`src/rtl/ctrl_pkg.sv`:
```
// Shared types, opcode constants and decode helpers for the multi-cycle sequencer.
package ctrl_pkg;

    typedef enum logic [2:0] {
        ST_FETCH  = 3'd0,
        ST_DECODE = 3'd1,
        ST_EXEC   = 3'd2,
        ST_MEM    = 3'd3,
        ST_WB     = 3'd4,
        ST_TRAP   = 3'd5
    } state_t;

    localparam logic [6:0] OP_R   = 7'b0110011;
    localparam logic [6:0] OP_I   = 7'b0010011;
    localparam logic [6:0] OP_LD  = 7'b0000011;
    localparam logic [6:0] OP_SD  = 7'b0100011;
    localparam logic [6:0] OP_BEQ = 7'b1100011;

    typedef enum logic [2:0] {
        CLS_R   = 3'd0,
        CLS_I   = 3'd1,
        CLS_LD  = 3'd2,
        CLS_SD  = 3'd3,
        CLS_BEQ = 3'd4,
        CLS_ILL = 3'd5
    } cls_t;

    localparam logic [1:0] ALU_OP_ADD   = 2'b00;
    localparam logic [1:0] ALU_OP_SUB   = 2'b01;
    localparam logic [1:0] ALU_OP_RTYPE = 2'b10;
    localparam logic [1:0] ALU_OP_ITYPE = 2'b11;

    localparam logic [1:0] TRAP_NONE    = 2'b00;
    localparam logic [1:0] TRAP_ILLEGAL = 2'b01;
    localparam logic [1:0] TRAP_IMEM    = 2'b10;
    localparam logic [1:0] TRAP_DMEM    = 2'b11;

    // Map a raw opcode onto its instruction class; anything unknown is illegal.
    function automatic cls_t decode_class(input logic [6:0] op);
        case (op)
            OP_R:    return CLS_R;
            OP_I:    return CLS_I;
            OP_LD:   return CLS_LD;
            OP_SD:   return CLS_SD;
            OP_BEQ:  return CLS_BEQ;
            default: return CLS_ILL;
        endcase
    endfunction

    // ALU operation code driven while a class is in EXEC/MEM/WB.
    function automatic logic [1:0] alu_op_for(input cls_t c);
        case (c)
            CLS_R:   return ALU_OP_RTYPE;
            CLS_I:   return ALU_OP_ITYPE;
            CLS_BEQ: return ALU_OP_SUB;
            default: return ALU_OP_ADD;
        endcase
    endfunction

    // Second ALU operand: register for R/BEQ, immediate for everything else.
    function automatic logic alu_src_for(input cls_t c);
        return !(c == CLS_R || c == CLS_BEQ);
    endfunction

endpackage

```
`src/rtl/ctrl_timeout_cnt.sv`:
```
// Memory-wait watchdog: counts stalled cycles and flags the one that would reach the limit.
module ctrl_timeout_cnt
    import ctrl_pkg::*;
#(
    parameter int MEM_TIMEOUT = 16
) (
    input  logic clk_i,
    input  logic rst_i,
    input  logic clr_i,
    input  logic en_i,
    output logic expired_o
);

    localparam int W = $clog2(MEM_TIMEOUT + 1);

    logic [W-1:0] cnt_q;

    // Count stalled cycles; cleared whenever the sequencer changes state.
    always_ff @(posedge clk_i) begin
        if (rst_i || clr_i) begin
            cnt_q <= '0;
        end else if (en_i) begin
            cnt_q <= cnt_q + W'(1);
        end
    end

    // The stalled cycle that would bring the count to MEM_TIMEOUT is the expiring one.
    assign expired_o = en_i && (cnt_q == W'(MEM_TIMEOUT - 1));

endmodule

```
`src/rtl/multicycle_ctrl.sv`:
```
// Multi-cycle RV64 sequencer: FETCH/DECODE/EXEC/MEM/WB with memory timeout and sticky trap.
module multicycle_ctrl
    import ctrl_pkg::*;
#(
    parameter int MEM_TIMEOUT = 16,
    parameter int CNT_W       = 32
) (
    input  logic             clk_i,
    input  logic             rst_i,
    input  logic [6:0]       opcode_i,
    input  logic             zero_i,
    input  logic             imem_ready_i,
    input  logic             dmem_ready_i,
    output logic             imem_req_o,
    output logic             ir_we_o,
    output logic             pc_we_o,
    output logic             pc_src_o,
    output logic             reg_write_o,
    output logic             alu_src_o,
    output logic [1:0]       alu_op_o,
    output logic             mem_read_o,
    output logic             mem_write_o,
    output logic             mem_to_reg_o,
    output logic             trap_o,
    output logic [1:0]       trap_cause_o,
    output logic [CNT_W-1:0] instret_o
);

    state_t           state_q, state_d;
    cls_t             cls_q;
    logic [1:0]       cause_q, cause_d;
    logic [CNT_W-1:0] instret_q;
    logic             retire;
    logic             tmo_en;
    logic             tmo_clr;
    logic             tmo_expired;

    ctrl_timeout_cnt #(
        .MEM_TIMEOUT (MEM_TIMEOUT)
    ) u_tmo (
        .clk_i     (clk_i),
        .rst_i     (rst_i),
        .clr_i     (tmo_clr),
        .en_i      (tmo_en),
        .expired_o (tmo_expired)
    );

    // Any state change (entry to FETCH/MEM included) restarts the wait count.
    assign tmo_clr = (state_d != state_q);

    // State, class, trap cause and retire counter registers.
    always_ff @(posedge clk_i) begin
        if (rst_i) begin
            state_q   <= ST_FETCH;
            cls_q     <= CLS_R;
            cause_q   <= TRAP_NONE;
            instret_q <= '0;
        end else begin
            state_q <= state_d;
            cause_q <= cause_d;
            if (state_q == ST_DECODE) begin
                cls_q <= decode_class(opcode_i);
            end
            if (retire) begin
                instret_q <= instret_q + CNT_W'(1);
            end
        end
    end

    // Next-state and output decode; reset forces every output low.
    always_comb begin
        state_d      = state_q;
        cause_d      = cause_q;
        retire       = 1'b0;
        tmo_en       = 1'b0;
        imem_req_o   = 1'b0;
        ir_we_o      = 1'b0;
        pc_we_o      = 1'b0;
        pc_src_o     = 1'b0;
        reg_write_o  = 1'b0;
        alu_src_o    = 1'b0;
        alu_op_o     = ALU_OP_ADD;
        mem_read_o   = 1'b0;
        mem_write_o  = 1'b0;
        mem_to_reg_o = 1'b0;
        trap_o       = 1'b0;

        case (state_q)
            ST_FETCH: begin
                tmo_en = !imem_ready_i;
                if (imem_ready_i) begin
                    imem_req_o = 1'b1;
                    ir_we_o    = 1'b1;
                    pc_we_o    = 1'b1;
                    state_d    = ST_DECODE;
                end else if (tmo_expired) begin
                    state_d = ST_TRAP;
                    cause_d = TRAP_IMEM;
                end else begin
                    imem_req_o = 1'b1;
                end
            end
            ST_DECODE: begin
                if (decode_class(opcode_i) == CLS_ILL) begin
                    state_d = ST_TRAP;
                    cause_d = TRAP_ILLEGAL;
                end else begin
                    state_d = ST_EXEC;
                end
            end
            ST_EXEC: begin
                alu_src_o = alu_src_for(cls_q);
                alu_op_o  = alu_op_for(cls_q);
                case (cls_q)
                    CLS_BEQ: begin
                        pc_we_o  = zero_i;
                        pc_src_o = zero_i;
                        state_d  = ST_FETCH;
                        retire   = 1'b1;
                    end
                    CLS_R, CLS_I:   state_d = ST_WB;
                    CLS_LD, CLS_SD: state_d = ST_MEM;
                    default: begin
                        state_d = ST_TRAP;
                        cause_d = TRAP_ILLEGAL;
                    end
                endcase
            end
            ST_MEM: begin
                alu_src_o = alu_src_for(cls_q);
                alu_op_o  = alu_op_for(cls_q);
                tmo_en    = !dmem_ready_i;
                if (dmem_ready_i || !tmo_expired) begin
                    mem_read_o  = (cls_q == CLS_LD);
                    mem_write_o = (cls_q == CLS_SD);
                end
                if (dmem_ready_i) begin
                    if (cls_q == CLS_LD) begin
                        state_d = ST_WB;
                    end else begin
                        state_d = ST_FETCH;
                        retire  = 1'b1;
                    end
                end else if (tmo_expired) begin
                    state_d = ST_TRAP;
                    cause_d = TRAP_DMEM;
                end
            end
            ST_WB: begin
                alu_src_o    = alu_src_for(cls_q);
                alu_op_o     = alu_op_for(cls_q);
                reg_write_o  = 1'b1;
                mem_to_reg_o = (cls_q == CLS_LD);
                state_d      = ST_FETCH;
                retire       = 1'b1;
            end
            ST_TRAP: begin
                trap_o = 1'b1;
            end
            default: begin
                state_d = ST_FETCH;
            end
        endcase

        if (rst_i) begin
            imem_req_o   = 1'b0;
            ir_we_o      = 1'b0;
            pc_we_o      = 1'b0;
            pc_src_o     = 1'b0;
            reg_write_o  = 1'b0;
            alu_src_o    = 1'b0;
            alu_op_o     = ALU_OP_ADD;
            mem_read_o   = 1'b0;
            mem_write_o  = 1'b0;
            mem_to_reg_o = 1'b0;
            trap_o       = 1'b0;
        end
    end

    assign trap_cause_o = cause_q;
    assign instret_o    = instret_q;

endmodule

```
`config.mk`:
```
export PLATFORM = ihp-sg13g2
export DESIGN_NAME = multicycle_ctrl
export DESIGN_NICKNAME = d
export VERILOG_FILES = /design/src/rtl/ctrl_pkg.sv /design/src/rtl/ctrl_timeout_cnt.sv /design/src/rtl/multicycle_ctrl.sv
export SDC_FILE = /design/constraint.sdc
export NUM_CORES = 1
export LEC_CHECK = 0
export BUFFER_PORTS_ARGS = -buffer_cell sg13g2_buf_1
export CAP_MARGIN = 20
export CORE_ASPECT_RATIO = 0.9
export CORE_MARGIN = 35
export CORE_UTILIZATION = 45
export DETAILED_ROUTE_END_ITERATION = 12
export GPL_ROUTABILITY_DRIVEN = 1
export PLACE_DENSITY = 0.67
export SLEW_MARGIN = 15
export SYNTH_ARGS = -nofsm -noshare
export SYNTH_HDL_FRONTEND = slang
export SYNTH_SLANG_ARGS = --single-unit
```
`constraint.sdc`:
```
create_clock -name clk_i -period 1.54 [get_ports clk_i]
set_input_delay 0.077 -clock clk_i [delete_from_list [all_inputs] [get_ports clk_i]]
set_output_delay 0.077 -clock clk_i [all_outputs]
set_load 0.02 [all_outputs]
```
==> flow_metrics.env, run 1 <==
export IMPL_criticalPathCategory="reg -> reg"
export IMPL_cts_buffer_depth=2
export IMPL_finalCriticalPeriod_ns=1.43
export IMPL_drtPass1Iterations=4
export IMPL_path_clk_slew_ns=0.04
export IMPL_cts_tree="done"
export IMPL_clock_latency_ns=0.22
export IMPL_grt_first_pass_wirelength_um=16000
export IMPL_n_tap_cell=0
export IMPL_sw_frac_of_total_pct=16.9
export IMPL_cp_start_kind="flip-flop"
export IMPL_grt_pass1_vias=2488
export IMPL_grt_util_metal2_pct=10.6
export IMPL_antenna_left=0
export IMPL_internal_power_uw=1880
export IMPL_cts_sinks=45
export IMPL_drtIter0Drc=85
export IMPL_clockPowerShare_pct=20.8
export IMPL_place_congestion=0.517
export IMPL_end_kind="flip-flop"
export IMPL_wl_um=10100
export IMPL_skew_ns=0.00471
export IMPL_track_usage_pct=4.49
export IMPL_dieArea_um2=31000
export IMPL_fp_dieH_um=171
export IMPL_hold_slack_ns=0.0791
export IMPL_min_path_type="in -> reg"
export IMPL_numCtsBuffers=9
export IMPL_numPortBuffers=57
export IMPL_vias=2336
export IMPL_required_ns=1.65
export IMPL_wl_per_cell_um=23.0
export IMPL_setup_viol=0
export IMPL_metal3_usage_pct=7.67
export IMPL_nFillCells=632
export IMPL_worst_path_max_delay_cell="or2_2"
export IMPL_core_area_um2=10500
export IMPL_max_stage_delay_ns=0.23
export IMPL_cellLeakagePower_uw=0.298
export IMPL_crit_chain="and4_1 > nand4_1 > or2_2 > buf_1 > nor3_1 > xnor2_1 > nor2_1"
export IMPL_cap_violations=0
export IMPL_grt_max_degree=9
export IMPL_yosysWarnings=1
export IMPL_slew_headroom_pct=88.9
export IMPL_drive_gt1_share_pct=8.39
export IMPL_synth_area_um2=5060
export IMPL_powerDensity_nw_per_um2=384
export IMPL_fmax_ghz=0.698
export IMPL_io_pins=58
export IMPL_initial_core_util_pct=48.1
export IMPL_finalHoldViolCount=0
export IMPL_final_nets=452
export IMPL_ys_types=31
export IMPL_antenna_cells=0
export IMPL_vias_per_cell=5.30
export IMPL_seq_area_frac_synth_pct=43.6
export IMPL_place_hpwl_um=8350
export IMPL_die_x_um=182
export IMPL_num_rows=25
export IMPL_cts_root_buf="buf_4"
export IMPL_slew_viol_final=0
export IMPL_ys_ff_latch=45
export IMPL_worstMarginPinSlew_ns=0.278
export IMPL_layout_worst_path_cycle_share_pct=93.0
export IMPL_multiInputGateArea_um2=2490
export IMPL_use_metal4_pct=0
export IMPL_regArea_um2=2210
export IMPL_rsz0062_at_grt="false"
export IMPL_ir_drop_mv=2.34
export IMPL_cp_top_family="simple AND/OR/NAND/NOR gates"
export IMPL_cts_hold_buffers=0
export IMPL_p_seq_share_pct=71.2
export IMPL_drc=0
export IMPL_path_max_fanout=8
export IMPL_grt_busiest_layer="Metal2"
export IMPL_switchingPower_uw=384
export IMPL_pwr_share_comb_pct=8.0
export IMPL_path_buf_inv=1
export IMPL_synthCells=318
export IMPL_antenna_found_initial=0
export IMPL_finalSetupTns_ns=0
export IMPL_syn_avg_cell_area_um2=15.9
export IMPL_fanout_violations=0
export IMPL_status="finished clean"
export IMPL_htreeDepth=3
export IMPL_syn_to_final_growth_pct=16.9
export IMPL_grt_overflow=0
export IMPL_synth_ff_type="dfrbpq_1"
export IMPL_cp_arrival_ns=1.54
==> power groups by stage <==
stage / clock [µW] / combinational, µW / sequential (µW)
floorplan: 0 / 135 / 1630
CTS: 500 / 180 / 1610
detailed placement: 0 / 179 / 1630
global placement: 0 / 177 / 1630
finish: 473 / 182 / 1610
global route: 542 / 203 / 1610
==> worst reg2reg max path, stage delays in order (launching register included) <==
cell      delay [ns]
dfrbpq_1        0.22
and4_1          0.21
nand4_1         0.15
or2_2           0.23
buf_1           0.19
nor3_1          0.15
xnor2_1         0.12
nor2_1          0.05
==> worst paths after layout <==
kind | depth (start not counted) | to | slack (ns) | from
hold / removal | 2 | instret_o[4]$_SDFFE_PP0P_ | 0.08 | rst_i
setup reg to reg | 7 | instret_o[10]$_SDFFE_PP0P_ | 0.11 | instret_o[3]$_SDFFE_PP0P_
hold reg to reg | 2 | trap_cause_o[0]$_SDFFE_PP0P_ | 0.32 | trap_cause_o[0]$_SDFFE_PP0P_
setup / recovery | 7 | instret_o[10]$_SDFFE_PP0P_ | 0.11 | instret_o[3]$_SDFFE_PP0P_
==> per-stage QoR <==
| step | power, µW | std cells | util (%) | setup slack (ns) | area, µm² |
|---|---|---|---|---|---|
| finish | 2270 | 441 | 56.2 | 0.108 | 5910 |
| CTS | 2290 | 440 | 55.9 | 0.0801 | 5880 |
| global placement | 1810 | 428 | 54.5 | 0.138 | 5730 |
| global route | 2360 | 441 | 56.2 | 0.00968 | 5910 |
| detailed placement | 1810 | 428 | 54.5 | 0.100 | 5730 |
| floorplan | 1770 | 362 | - | 0.193 | 5380 |
==> registers in the layout, indices dropped and copies added (netlist names) <==
name,cells
cls_q,3
instret_o,32
state_q,3
trap_cause_o,2
u_tmo.cnt_q,5
==> cell usage after synthesis, types with 8 or more instances <==
cell      instances  share of area, %
a21oi_1          10               1.8
dfrbpq_1         45                44
nand3_1           9               1.6
inv_1            18               1.9
xnor2_1          32               9.2
nand2_1          20               2.9
nor2_1           63               9.0
nor4_1            8               1.7
nor4_2           14               6.0
nor3_1           20               3.6
nand4_1          10               2.2
o21ai_1           8               1.4
nand2b_1          8               1.4
==> placed cells by master (no fill, tap or decap), types with 10 or more instances in the layout <==
cell type  instances
buf_1             76
nor2_1            62
tiehi             45
dfrbpq_1          44
xnor2_1           32
inv_1             21
nor3_1            20
nand2_1           20
nor4_2            14
nand4_1           10
a21oi_1           10
buf_4             10
==> logic make-up after synthesis <==
| family | count (synthesis) | synth area share, % |
|---|---|---|
| xor+xnor | 37 | 10.6 |
| compound gates | 22 | 4.34 |
| other cells | 1 | 0.144 |
| buf+inv | 35 | 7.25 |
| simple gates | 178 | 34.1 |
| flops | 45 | 43.6 |
==> timing repair <==
item | CTS | global route
setup buffers | 0 | 1
endpoints found under the setup margin | 0 | 12
resized for setup | 0 | 6
==> metal layers <==
| metal | share of wire (%) | wire (µm) | vias up |
|---|---|---|---|
| Metal5 | 0 | 0 | - |
| Metal4 | 1.2 | 117 | 0 |
| Metal3 | 46 | 4660 | 18 |
| Metal2 | 53 | 5370 | 1009 |
| Metal1 | - | - | 1309 |
==> cell type report <==
| cell class | count | area share (%) |
|---|---|---|
| Clock buffer | 9 | 2.21 |
| Clock inverter | 3 | 0.276 |
| Inverter | 18 | 1.66 |
| Multi-Input combinational cell | 237 | 42.1 |
| Sequential cell | 45 | 37.3 |
| Tie cell | 45 | 5.53 |
| Timing Repair Buffer | 84 | 10.9 |
(Power assumes the default switching activity.)
==> run 2: changes to the inputs <==
Settings changed: PLACE_DENSITY 0.67 to 0.7.
Clock period 1.54 ns to 1.3 ns, I/O delays scaled along.
==> run 2 against run 1 <==
Against the previous run: worst hold slack lost 0.021 ns; critical endpoint is now instret_o[21]$_SDFFE_PP0P_; cell count rose by 15%; critical path depth increased by 2; largest cell class unchanged.
==> flow_metrics.env, run 2 (same netlist as run 1, synthesis figures left out) <==
export IMPL_fanout_violations=0
export IMPL_min_path_type="in -> reg"
export IMPL_syn_to_final_growth_pct=32.7
export IMPL_slew_viol_final=0
export IMPL_cts_buffer_depth=2
export IMPL_drive_gt1_share_pct=18.6
export IMPL_metal3_usage_pct=8.16
export IMPL_slew_headroom_pct=91.1
export IMPL_placedCellCount=469
export IMPL_cts_tree="done"
export IMPL_fin_ws_ns=0.0237
export IMPL_antenna_left=0
export IMPL_htreeDepth=3
export IMPL_rsz0062_at_grt="true"
export IMPL_n_tap_cell=0
export IMPL_vias=2628
export IMPL_wl_um=11500
export IMPL_hold_slack_ns=0.0580
export IMPL_drtIter0Drc=101
export IMPL_worst_path_max_delay_cell="dfrbpq_2"
export IMPL_num_rows=25
export IMPL_path_max_fanout=6
export IMPL_criticalPathCategory="reg -> reg"
export IMPL_grt_pass1_vias=2692
export IMPL_fp_dieH_um=171
export IMPL_required_ns=1.41
export IMPL_initial_core_util_pct=48.1
export IMPL_io_pins=58
export IMPL_cts_sinks=45
export IMPL_mostFrequentLayoutCell="buf_1"
export IMPL_vias_per_cell=5.20
export IMPL_cts_hold_buffers=0
export IMPL_end_kind="flip-flop"
export IMPL_grt_overflow=0
export IMPL_drc=0
export IMPL_setup_viol=0
export IMPL_most_common_layout_cells="121 x buf_1, 55 x nor2_1, 45 x tiehi, 32 x xnor2_1, 30 x dfrbpq_1"
export IMPL_finalHoldViolCount=0
export IMPL_status="finished clean"
export IMPL_drtPass1Iterations=4
export IMPL_skew_ns=0.00747
export IMPL_wl_per_cell_um=22.8
export IMPL_use_metal4_pct=0
export IMPL_place_hpwl_um=9340
export IMPL_cap_violations=0
export IMPL_final_nets=512
export IMPL_die_x_um=182
export IMPL_grt_util_metal2_pct=11.8
export IMPL_fmax_ghz=0.784
export IMPL_worstMarginPinSlew_ns=0.223
export IMPL_powerDensity_nw_per_um2=424
export IMPL_wl_metal3_um=5070
export IMPL_ir_drop_mv=4.94
export IMPL_numCtsBuffers=9
export IMPL_path_clk_slew_ns=0.05
export IMPL_dp_slack_ns=-0.0390
export IMPL_fin_util_pct=63.8
export IMPL_power_total_uw=2840
export IMPL_cellLeakagePower_uw=0.269
export IMPL_nFillCells=552
export IMPL_antenna_found_initial=0
export IMPL_clock_latency_ns=0.23
export IMPL_grt_first_pass_wirelength_um=17600
export IMPL_numPortBuffers=57
export IMPL_core_area_um2=10500
export IMPL_grt_max_degree=9
export IMPL_largest_reg_flops=32
export IMPL_wl_metal2_um=6180
export IMPL_layout_cells_non_filler=505
export IMPL_cts_root_buf="buf_4"
export IMPL_dieArea_um2=31000
export IMPL_antenna_cells=0
export IMPL_track_usage_pct=4.91
export IMPL_crit_chain="nand2b_1 > nor4_2 > a221oi_1 > buf_8 > buf_8 > buf_16 > nor4_2 > xnor2_1 > nor2_1"
export IMPL_cp_start_kind="flip-flop"
export IMPL_place_congestion=0.508
export IMPL_max_stage_delay_ns=0.21
export IMPL_finalCriticalPeriod_ns=1.28
export IMPL_layout_worst_path_cycle_share_pct=98.2
export IMPL_wl_metal4_um=266
export IMPL_cp_arrival_ns=1.38
export IMPL_grt_busiest_layer="Metal2"
run 2: changes by cell type in the layout (fill, tap and decap cells not counted), moves of 5 or more:
cell and change:
buf_1 +45, nor3_2 +5, nor2_1 -7, dfrbpq_2 +14, nor3_1 -5, buf_8 +7
dfrbpq_1 -14, buf_2 +8, nor2_2 +7
run 2: worst max-delay path, delay by kind of cell, from the launching register on:
kind / cells / cell delay [ns]
XOR/XNOR: 1 / 0.10
buffers and inverters: 3 / 0.27
flip-flops: 1 / 0.21
AO/OA/AOI/OAI: 1 / 0.09
AND/OR/NAND/NOR: 4 / 0.47
run 2: worst paths after layout:
path	startpoint	slack, ns	to	cells after the start
setup / recovery	state_q[2]$_SDFF_PP0_	0.02	instret_o[21]$_SDFFE_PP0P_	9
hold / removal	rst_i	0.06	state_q[1]$_SDFF_PP0_	2
setup reg to reg	state_q[2]$_SDFF_PP0_	0.02	instret_o[21]$_SDFFE_PP0P_	9
hold reg to reg	trap_cause_o[0]$_SDFFE_PP0P_	0.32	trap_cause_o[0]$_SDFFE_PP0P_	2
run 2: stage by stage:
stage          setup TNS [ns]  cell area [µm²]
2_1_floorplan               0             5390
3_3_place_gp                0             6060
3_5_place_dp           -0.138             6060
4_1_cts                     0             6330
5_1_grt                -0.359             6710
6_report                    0             6710
run 2: layout make-up:
cell class | instances | area (µm²) | area share, %
Clock buffer | 13 | 160 | 2.38
Clock inverter | 3 | 16.3 | 0.243
Inverter | 18 | 105 | 1.57
Multi-Input combinational cell | 237 | 2600 | 38.8
Sequential cell | 45 | 2230 | 33.3
Tie cell | 45 | 327 | 4.87
Timing Repair Buffer | 144 | 1270 | 18.9
run 2: report_power, final:
group / internal [µW] / switching (µW)
combinational: 145 / 173
clock: 296 / 318
sequential: 1900 / 12.6
total: 2340 / 503
run 2: what timing repair did:
| item | in CTS | in global routing |
|---|---|---|
| resized for setup | 16 | 50 |
| pin swaps | 5 | 21 |
| setup buffers | 5 | 15 |
| setup endpoints to repair | 15 | 45 |
run 2: per-layer routing:
layer	part of all wire [%]	up-vias
Metal1	-	1431
Metal3	44	57
Metal5	0	-
Metal2	54	1140
Metal4	2.3	0
